==> src/rtl/coh_pkg.sv <==
// Shared MSI coherence definitions: line states, bus/response codes and the
// snoop FSM state type, imported by both the processor-side and bus-side controllers.
package coh_pkg;

   typedef enum logic [1:0] {
      ST_INVALID   = 2'b00,
      ST_EXCLUSIVE = 2'b01,
      ST_SHARED    = 2'b10
   } line_state_t;

   localparam logic [2:0] MSG_EMPTY      = 3'b000;
   localparam logic [2:0] MSG_READ_MISS  = 3'b001;
   localparam logic [2:0] MSG_INVALIDATE = 3'b010;
   localparam logic [2:0] MSG_WRITE_MISS = 3'b011;

   localparam logic [2:0] RSP_WRITE_BACK_BLOCK       = 3'b100;
   localparam logic [2:0] RSP_WRITE_BACK_CACHE_BLOCK = 3'b101;

   typedef enum logic [1:0] {
      S_IDLE      = 2'b00,
      S_LOOKUP    = 2'b01,
      S_WRITEBACK = 2'b10
   } snoop_state_t;

   // Code 11 has no meaning in MSI; treat it as an empty line.
   function automatic line_state_t norm_state(input logic [1:0] code);
      line_state_t s;
      case (code)
         2'b01:   s = ST_EXCLUSIVE;
         2'b10:   s = ST_SHARED;
         default: s = ST_INVALID;
      endcase
      return s;
   endfunction

endpackage

==> src/rtl/snoop_line_store.sv <==
// Direct-mapped tag/state store: CPU write port, snoop state-write port,
// a combinational CPU read of the state and a combinational lookup read.
module snoop_line_store
   import coh_pkg::*;
#(
   parameter int  NUM_LINES = 4,
   parameter int  TAG_W     = 8,
   localparam int IDX_W     = $clog2(NUM_LINES)
) (
   input  logic              clk,
   input  logic              rst_n,
   input  logic              cpu_we,
   input  logic [IDX_W-1:0]  cpu_idx,
   input  logic [TAG_W-1:0]  cpu_tag,
   input  line_state_t       cpu_state,
   input  logic              snp_we,
   input  logic [IDX_W-1:0]  snp_idx,
   input  line_state_t       snp_state,
   input  logic [IDX_W-1:0]  rd_idx,
   output logic [1:0]        rd_state,
   input  logic [IDX_W-1:0]  lk_idx,
   output line_state_t       lk_state,
   output logic [TAG_W-1:0]  lk_tag
);

   line_state_t      st_q  [NUM_LINES];
   logic [TAG_W-1:0] tag_q [NUM_LINES];

   // Snoop write is ordered last so it wins if both ever target the same line.
   always_ff @(posedge clk or negedge rst_n) begin
      if (!rst_n) begin
         for (int i = 0; i < NUM_LINES; i++) begin
            st_q[i]  <= ST_INVALID;
            tag_q[i] <= '0;
         end
      end else begin
         if (cpu_we) begin
            st_q[cpu_idx]  <= cpu_state;
            tag_q[cpu_idx] <= cpu_tag;
         end
         if (snp_we) begin
            st_q[snp_idx] <= snp_state;
         end
      end
   end

   assign rd_state = st_q[rd_idx];
   assign lk_state = st_q[lk_idx];
   assign lk_tag   = tag_q[lk_idx];

endmodule

==> src/rtl/snoop_responder.sv <==
// Bus-side MSI snoop responder: reacts to remote read/write misses and invalidates.
// Optional SNOOP_STATS_EN adds saturating hit and write-back counters.
//
// state     | meaning
// IDLE      | ready for a bus message; message/address latched on accept
// LOOKUP    | one cycle: compare latched tag with the store, decide outcome
// WRITEBACK | owned line being flushed; wait for wb_ready, then apply new state
module snoop_responder
   import coh_pkg::*;
#(
   parameter int  NUM_LINES = 4,
   parameter int  TAG_W     = 8,
   localparam int IDX_W     = $clog2(NUM_LINES),
   localparam int ADDR_W    = TAG_W + IDX_W
) (
   input  logic              clk,
   input  logic              rst_n,
   input  logic              bus_valid,
   output logic              bus_ready,
   input  logic [2:0]        bus_msg,
   input  logic [ADDR_W-1:0] bus_addr,
   output logic              snoop_done,
   output logic              abort_mem,
   output logic              wb_valid,
   input  logic              wb_ready,
   output logic [ADDR_W-1:0] wb_addr,
   input  logic              cpu_upd_valid,
   output logic              cpu_upd_ready,
   input  logic [IDX_W-1:0]  cpu_upd_idx,
   input  logic [TAG_W-1:0]  cpu_upd_tag,
   input  logic [1:0]        cpu_upd_state,
   input  logic [IDX_W-1:0]  cpu_rd_idx,
   output logic [1:0]        cpu_rd_state,
`ifdef SNOOP_STATS_EN
   output logic [15:0]       stat_hits,
   output logic [15:0]       stat_wbs,
`endif
   output logic              proto_err
);

   snoop_state_t     state_q, state_d;
   logic [2:0]       lat_msg;
   logic [TAG_W-1:0] lat_tag;
   logic [IDX_W-1:0] lat_idx;
   line_state_t      pend_q, pend_d;
   logic [ADDR_W-1:0] wb_addr_q;
   logic             proto_q;

   logic             latch;
   logic             go_wb;
   logic             set_err;
   logic             snp_we;
   line_state_t      snp_state;
   line_state_t      lk_state;
   logic [TAG_W-1:0] lk_tag;
   logic             hit;
   logic             msg_valid;
   logic             cpu_we;

   assign cpu_upd_ready = !(state_q != S_IDLE && cpu_upd_idx == lat_idx);
   assign cpu_we        = cpu_upd_valid && cpu_upd_ready;

   snoop_line_store #(
      .NUM_LINES (NUM_LINES),
      .TAG_W     (TAG_W)
   ) u_store (
      .clk       (clk),
      .rst_n     (rst_n),
      .cpu_we    (cpu_we),
      .cpu_idx   (cpu_upd_idx),
      .cpu_tag   (cpu_upd_tag),
      .cpu_state (norm_state(cpu_upd_state)),
      .snp_we    (snp_we),
      .snp_idx   (lat_idx),
      .snp_state (snp_state),
      .rd_idx    (cpu_rd_idx),
      .rd_state  (cpu_rd_state),
      .lk_idx    (lat_idx),
      .lk_state  (lk_state),
      .lk_tag    (lk_tag)
   );

   assign hit       = (lk_state != ST_INVALID) && (lk_tag == lat_tag);
   assign msg_valid = (lat_msg == MSG_READ_MISS) || (lat_msg == MSG_INVALIDATE) ||
                      (lat_msg == MSG_WRITE_MISS);

   always_ff @(posedge clk or negedge rst_n) begin
      if (!rst_n) begin
         state_q   <= S_IDLE;
         lat_msg   <= MSG_EMPTY;
         lat_tag   <= '0;
         lat_idx   <= '0;
         pend_q    <= ST_INVALID;
         wb_addr_q <= '0;
         proto_q   <= 1'b0;
      end else begin
         state_q <= state_d;
         pend_q  <= pend_d;
         if (latch) begin
            lat_msg <= bus_msg;
            lat_tag <= bus_addr[ADDR_W-1:IDX_W];
            lat_idx <= bus_addr[IDX_W-1:0];
         end
         if (go_wb) begin
            wb_addr_q <= {lat_tag, lat_idx};
         end
         if (set_err) begin
            proto_q <= 1'b1;
         end
      end
   end

   always_comb begin
      state_d    = state_q;
      pend_d     = pend_q;
      bus_ready  = 1'b0;
      snoop_done = 1'b0;
      abort_mem  = 1'b0;
      wb_valid   = 1'b0;
      latch      = 1'b0;
      go_wb      = 1'b0;
      set_err    = 1'b0;
      snp_we     = 1'b0;
      snp_state  = ST_INVALID;
      case (state_q)
         S_IDLE: begin
            bus_ready = 1'b1;
            if (bus_valid) begin
               latch   = 1'b1;
               state_d = S_LOOKUP;
            end
         end
         S_LOOKUP: begin
            state_d = S_IDLE;
            if (!hit || !msg_valid) begin
               snoop_done = 1'b1;
            end else if (lk_state == ST_SHARED) begin
               snoop_done = 1'b1;
               snp_we     = (lat_msg != MSG_READ_MISS);
            end else if (lat_msg == MSG_INVALIDATE) begin
               // Another cache cannot hold a copy of a line we own exclusively.
               set_err    = 1'b1;
               snp_we     = 1'b1;
               snoop_done = 1'b1;
            end else begin
               abort_mem = 1'b1;
               go_wb     = 1'b1;
               pend_d    = (lat_msg == MSG_READ_MISS) ? ST_SHARED : ST_INVALID;
               state_d   = S_WRITEBACK;
            end
         end
         S_WRITEBACK: begin
            wb_valid = 1'b1;
            if (wb_ready) begin
               snp_we     = 1'b1;
               snp_state  = pend_q;
               snoop_done = 1'b1;
               state_d    = S_IDLE;
            end
         end
         default: state_d = S_IDLE;
      endcase
   end

   assign wb_addr   = wb_addr_q;
   assign proto_err = proto_q;

`ifdef SNOOP_STATS_EN
   always_ff @(posedge clk or negedge rst_n) begin
      if (!rst_n) begin
         stat_hits <= '0;
         stat_wbs  <= '0;
      end else begin
         if (state_q == S_LOOKUP && hit && stat_hits != 16'hFFFF) begin
            stat_hits <= stat_hits + 16'd1;
         end
         if (state_q == S_WRITEBACK && wb_ready && stat_wbs != 16'hFFFF) begin
            stat_wbs <= stat_wbs + 16'd1;
         end
      end
   end
`endif

endmodule

==> config.mk <==
export PLATFORM = ihp-sg13g2
export DESIGN_NAME = snoop_responder
export DESIGN_NICKNAME = d
export VERILOG_FILES = /design/src/rtl/coh_pkg.sv /design/src/rtl/snoop_line_store.sv /design/src/rtl/snoop_responder.sv
export SDC_FILE = /design/constraint.sdc
export NUM_CORES = 1
export LEC_CHECK = 0
export BUFFER_PORTS_ARGS = -buffer_cell sg13g2_buf_2
export CAP_MARGIN = 5
export CORE_MARGIN = 18
export CORE_UTILIZATION = 57
export CTS_CLUSTER_SIZE = 6
export DETAILED_ROUTE_END_ITERATION = 12
export PLACE_DENSITY_LB_ADDON = 0.1
export SETUP_SLACK_MARGIN = 0.2
export SKIP_CTS_REPAIR_TIMING = 1
export SYNTH_ARGS = -nofsm -noshare
export SYNTH_HDL_FRONTEND = slang
export SYNTH_SLANG_ARGS = --single-unit
export TNS_END_PERCENT = 10
==> constraint.sdc <==
create_clock -name clk -period 2 [get_ports clk]
set_clock_uncertainty 0.05 [all_clocks]
set_input_delay 0.2 -clock clk [delete_from_list [all_inputs] [get_ports clk]]
set_output_delay 0.2 -clock clk [all_outputs]
set_load 0.005 [all_outputs]
Word-level counts from Yosys, hierarchy flattened

Index checks and enable logic that the tools add are counted.

Magnitude comparators: 5
Equal/unequal tests: 13
Muxes and demuxes: 49
Bitwise logic cells: 6
Reductions and logical operators: 16

Operators by type and width:

| kind                                                                          | count |
|---|---|
| 8-bit 2-to-1 mux                                                              | 5 |
| 32-bit bitwise mux                                                            | 1 |
| 2-bit 2-to-1 mux                                                              | 14 |
| 1-bit 2-to-1 mux                                                              | 17 |
| 8-bit binary-select mux with 2-bit select                                     | 1 |
| 8-bit bitwise mux                                                             | 2 |
| 8-bit demux with 2-bit select                                                 | 1 |
| 3-bit >= comparator (second input constant)                                   | 3 |
| 2-bit inverter with 3-bit output                                              | 3 |
| 2-bit binary-select mux with 2-bit select                                     | 2 |
| 2-bit demux with 2-bit select                                                 | 2 |
| 8-bit == test                                                                 | 1 |
| 2-bit == test (second input constant)                                         | 3 |
| 3-bit by 2-bit == test with 1-bit output (second input constant)              | 2 |
| 3-bit by 1-bit less-than comparator with 1-bit output (second input constant) | 2 |
| 2-bit case mux with 3 select lines                                            | 1 |
| 1-bit logical AND                                                             | 5 |
| 2-bit by 1-bit == test with 1-bit output (second input constant)              | 2 |
| 2-bit inequality test (second input constant)                                 | 2 |
| 1-bit case mux with 2 select lines                                            | 2 |
| 2-bit case mux with 2 select lines                                            | 1 |
| 4-bit AND reduction                                                           | 1 |
| 2-bit nonzero test                                                            | 2 |
| 3-bit by 1-bit == test with 1-bit output (second input constant)              | 1 |
| 7 further kinds                                                               | 13 |

Bits in registers: 68
Input port bits: 32
Output and inout bits: 18
Word-level logic and storage cells: 104

Depth between registers and ports, before layout

Word-level depth: 11
Gate-level depth with buffers: 10
Mapped depth without buffers: 6

Modules after synthesis

From an unflattened synthesis, not the netlist that was laid out.

Cells, all modules: 230
Area, all modules: 5,844.1 um2

By module, submodules not included:

| module           | times used | cells each | area an instance (um2) | sequential area each (um2) |
|---|---|---|---|---|
| snoop_line_store | 1          | 124        | 3,509.0                | 1,959.6 |
| snoop_responder  | 1          | 106        | 2,335.1                | 1,322.7 |

Worst setup path after synthesis

Ideal clock, no wire load.

Path type: flip-flop to flip-flop
From: register lat_idx[0]
To: register wb_addr_q[4] (netlist: wb_addr[4])
Setup time: 122 ps
Arrival: 1,393 ps
Required time: 1,828 ps
Setup slack: 435 ps
Cell stages (with the launch flop): 11
Path buffers: 4
Period minus slack after synthesis: 1,565 ps
Path through: dfrbpq_1 > buf_16 > buf_16 > mux2_1 > xor2_1 > nor4_2 > a22oi_1 > buf_4 > nor4_2 > buf_8 > mux2_1

Cells in the longest elaborated chain, start to end: 10
Elaborated cells between the ends (all ways): 16
Those cells by class: eq/ne: 2; mux: 9; bitwise: 1; reduce/logical: 4

RTL lines:

| element                                                                                                       | RTL line                                       | text |
|---|---|---|
| from (decl)                                                                                                   | snoop_responder.sv:44                          | `logic [IDX_W-1:0] lat_idx;` |
| from (signal assigned)                                                                                        | snoop_responder.sv:102                         | `lat_idx <= bus_addr[IDX_W-1:0];` |
| 2-bit inverter with 3-bit output (not written as such) (*)                                                    | snoop_line_store.sv:48, snoop_line_store.sv:49 |  |
| 8-bit binary-select mux with 2-bit select / 2-bit binary-select mux with 2-bit select (equally long branches) | snoop_line_store.sv:49, snoop_line_store.sv:48 |  |
| 8-bit 2-to-1 mux (not written as such) / 2-bit 2-to-1 mux (equally long branches) (2 in series)               | snoop_line_store.sv:49, snoop_line_store.sv:48 |  |
| 8-bit == test / 2-bit nonzero test (equally long branches)                                                    | snoop_responder.sv:83                          | `assign hit = (lk_state != ST_INVALID) && (lk_tag == lat_tag);` |
| 1-bit logical AND                                                                                             | snoop_responder.sv:83                          |  |
| 1-bit logical NOT                                                                                             | snoop_responder.sv:135                         | `if (!hit \|\| !msg_valid) begin` |
| 1-bit logical OR                                                                                              | snoop_responder.sv:135                         |  |
| 1-bit 2-to-1 mux (*)                                                                                          | snoop_responder.sv:135                         |  |
| 1-bit 2-to-1 mux (*)                                                                                          | snoop_responder.sv:125                         | `case (state_q)` |
| to (signal assigned)                                                                                          | snoop_responder.sv:105                         | `wb_addr_q <= {lat_tag, lat_idx};` |
| to (decl)                                                                                                     | snoop_responder.sv:46                          | `logic [ADDR_W-1:0] wb_addr_q;` |

Mark *: on every way between the ends. The rest lies on a longest branch, timed or not. The select of a mux whose other input is x is not followed.
A chain may end at the register's enable or synchronous reset.

Final worst setup path

From: register lat_idx[0]
To: output snoop_done

Cells in the longest elaborated chain, start to end: 10
Elaborated cells between the ends (all ways): 16
Those cells by class: eq/ne: 2; mux: 9; bitwise: 1; reduce/logical: 4

RTL lines:

| element                                                                                                       | RTL line                                       | text |
|---|---|---|
| 2-bit inverter with 3-bit output (not written as such) (*)                                                    | snoop_line_store.sv:48, snoop_line_store.sv:49 |  |
| 8-bit binary-select mux with 2-bit select / 2-bit binary-select mux with 2-bit select (equally long branches) | snoop_line_store.sv:49, snoop_line_store.sv:48 |  |
| 8-bit 2-to-1 mux (not written as such) / 2-bit 2-to-1 mux (equally long branches) (2 in series)               | snoop_line_store.sv:49, snoop_line_store.sv:48 |  |
| 8-bit == test / 2-bit nonzero test (equally long branches)                                                    | snoop_responder.sv:83                          |  |
| 1-bit logical AND                                                                                             | snoop_responder.sv:83                          |  |
| 1-bit logical NOT                                                                                             | snoop_responder.sv:135                         |  |
| 1-bit logical OR                                                                                              | snoop_responder.sv:135                         |  |
| 1-bit 2-to-1 mux (*)                                                                                          | snoop_responder.sv:135                         |  |
| 1-bit case mux with 2 select lines (*)                                                                        | snoop_responder.sv:125                         |  |
| to (decl)                                                                                                     | snoop_responder.sv:22                          | `output logic snoop_done,` |

Marks and branches as above.

==> qor.yml <==
status:
  status: "finished, violations left"
  failed_checks: "fanout limit"
floorplan:
  core_um2: 10500
  die_area_um2: 19500
  tap_cells: 0
  die_y_um: 140
  ios: 50
  initial_utilization_pct: 58.1
  fp-row-count: 27
  chipWidth_um: 140
clocking:
  cts_inserted_buffers: 17
  cts_num_sinks: 67
  clk_pin_slew_ps: 30
  cts_tree: "done"
  clockRootBuffer: "buf_4"
  h-tree-depth: 4
  clk_latency_ps: 340
  clock_path_buffers: 2
grt:
  grt_pass1_vias: 2471
  grtUsageTotal_pct: 7.66
  grt_pass1_wl_um: 16200
  grt_start_max_net_pins: 17
  antenna_found_initial: 0
  grt_overflow: 0
setup_path:
  crit_path_start_kind: "flip-flop"
  path_max_fanout: 6
  end_kind: "output pin"
  path_class: "flip-flop to output pin"
  arrival_ps: 1610
  cp_data_required_time_ps: 1750
logic_synthesis:
  synth_nets: 295
  synth_common_cells: "75 x mux2_1, 67 x dfrbpq_1, 13 x o21ai_1"
  yosysMostFrequentCell: "mux2_1"
  synth_area_um2: 6120
  synth_comb_area_leader: "multiplexers"
  synthSimpleGateAreaFrac_pct: 8.60
  yosysTopAreaCell: "dfrbpq_1"
  synth_compound_area_share_pct: 4.12
  synth_mux_area_share_pct: 26.0
  synth_seq_cells: 67
  synth.area.top_cells: "dfrbpq_1 54%, mux2_1 22%, mux4_1 3.7%, xor2_1 2.6%, o21ai_1 1.9%"
  ys_types: 29
  synth_xor_area_share_pct: 3.79
  synth.avg_cell_area_um2: 23.3
  ys_warn_count: 1
  ys_seq_area_share_pct: 53.6
  synthDominantCellAreaShare_pct: 53.6
  synthCells: 263
  synth_flop_cell: "dfrbpq_1"
pwr:
  irDropWorstVdd_v: 0.00558
  powerDensity_nw_per_um2: 502
  leakage_nw: 251
sta:
  setup_ws_ps: 143
  post-route-period-util_pct: 92.9
  relSlewSlack_pct: 84.9
  hold_viol: 0
  setup_viol: 0
  fanout_violations: 1
  max_freq_mhz: 538
  slew_violations: 0
  tightest_slew_ps: 377
  rsz0062_at_grt: "true"
  period_needed_ps: 1860
route:
  first_iter_violations: 130
  post_drt_via_cell_ratio: 6.02
  dr.pass1.iters: 4
  drtAntennaViolNets: 0
  routedWlPerCell_um: 27.5
  wirelength_um: 10500
  drc_errors: 0
  routed-via-count: 2292
place:
  dp_slack_ps: 182
  placed_cells: 329
  hpwl_um: 7860
  finalWeightedCongestion: 0.471
  port_buffers: 49
final_layout:
  multi_input_area_um2: 2610
  fin_util_pct: 70.3
  final_cells: 381
  syn_to_final_growth_pct: 21.0
  drive_gt1_share_pct: 21.8
  register_area_um2: 3290
  fillers: 472
  fin_nets: 402
  antenna_cells: 0
job:
  drv_cap: 0
worst_hold_path:
  min_path_type: "primary input to flip-flop"
-- flip-flops by register name, summed over array words and instances, names as in the netlist --
| name | flops |
|---|---|
| proto_err | 1 |
| pend_q | 1 |
| lat_idx | 2 |
| lat_tag | 8 |
| u_store.tag_q | 32 |
| wb_addr | 10 |
| u_store.st_q | 8 |
| state_q | 2 |
| lat_msg | 3 |
-- stage by stage --
step           cell area [um2]  TNS (ps)  hold WS, ps  total power [mW]
5_1_grt                   7400         0         4.46              3.86
4_1_cts                   7060      -118        -10.1              3.69
2_1_floorplan             6120         0          245              2.55
3_5_place_dp              6600         0          253              2.69
3_3_place_gp              6600         0          247              2.68
6_report                  7400         0         33.8              3.72
-- area by class of cell --
class	count	share of cell area [%]
Sequential cell	67	44.4
Multi-Input combinational cell	177	35.3
Timing Repair Buffer	100	13.5
Clock buffer	17	5.29
Clock inverter	13	0.956
Inverter	7	0.515
-- worst paths after layout --
kind                                endpoint  depth (start not counted)            from  slack [ps]
max                               snoop_done                         10      lat_idx[0]         140
min                        u_store.tag_q[23]                          2  cpu_upd_tag[7]          30
max reg2reg                       wb_addr[7]                          9      lat_idx[0]         280
min reg2reg                        proto_err                          1       proto_err         260
max in group asynchronous         wb_addr[5]                          4           rst_n        1250
min in group asynchronous   u_store.tag_q[2]                          1           rst_n          60
-- worst max-delay path, stage by stage, from the launching register on --
cell	delay, ps
dfrbpq_2	230
buf_1	90
buf_1	70
mux2_1	160
xor2_1	110
nor4_2	100
a22oi_1	120
buf_2	120
nor3_2	90
o21ai_1	90
buf_2	90
-- where the power goes --
part           switching [mW]  internal (mW)  total [mW]
Sequential              0.104           2.06        2.16
Combinational           0.222          0.329       0.552
Clock                   0.381          0.622        1.00
Total                   0.707           3.01        3.72
-- routing by layer --
layer	up-vias	global-route usage, %	wire length [um]
Metal5	-	0	0
Metal2	1053	18.2	5310
Metal1	1223	-	-
Metal4	0	0	33
Metal3	16	13.0	5120
-- logic make-up after synthesis --
group / after synthesis
AO/OA/AOI/OAI: 27
buffers and inverters: 19
flip-flops: 67
XOR/XNOR: 16
AND/OR/NAND/NOR: 53
multiplexers: 81
-- placed cells by master, fill, tap and decap left out, drive strengths merged --
master	Yosys	final
nand2b	5	5
dlygate4sd3	0	15
nor2	7	7
xnor2	5	5
and3	1	1
nand3b	3	3
nand2	10	10
mux4	6	6
nor2b	6	6
a21o	1	1
nand3	4	4
nand4	2	2
buf	12	102
or4	1	1
dfrbpq	67	67
and2	1	1
o21ai	13	13
a22oi	2	2
inv	7	20
nor4	5	5
nor3	4	4
or2	4	4
mux2	75	75
a21oi	11	11
xor2	11	11
No activity file was read; power rests on OpenSTA's default activity.
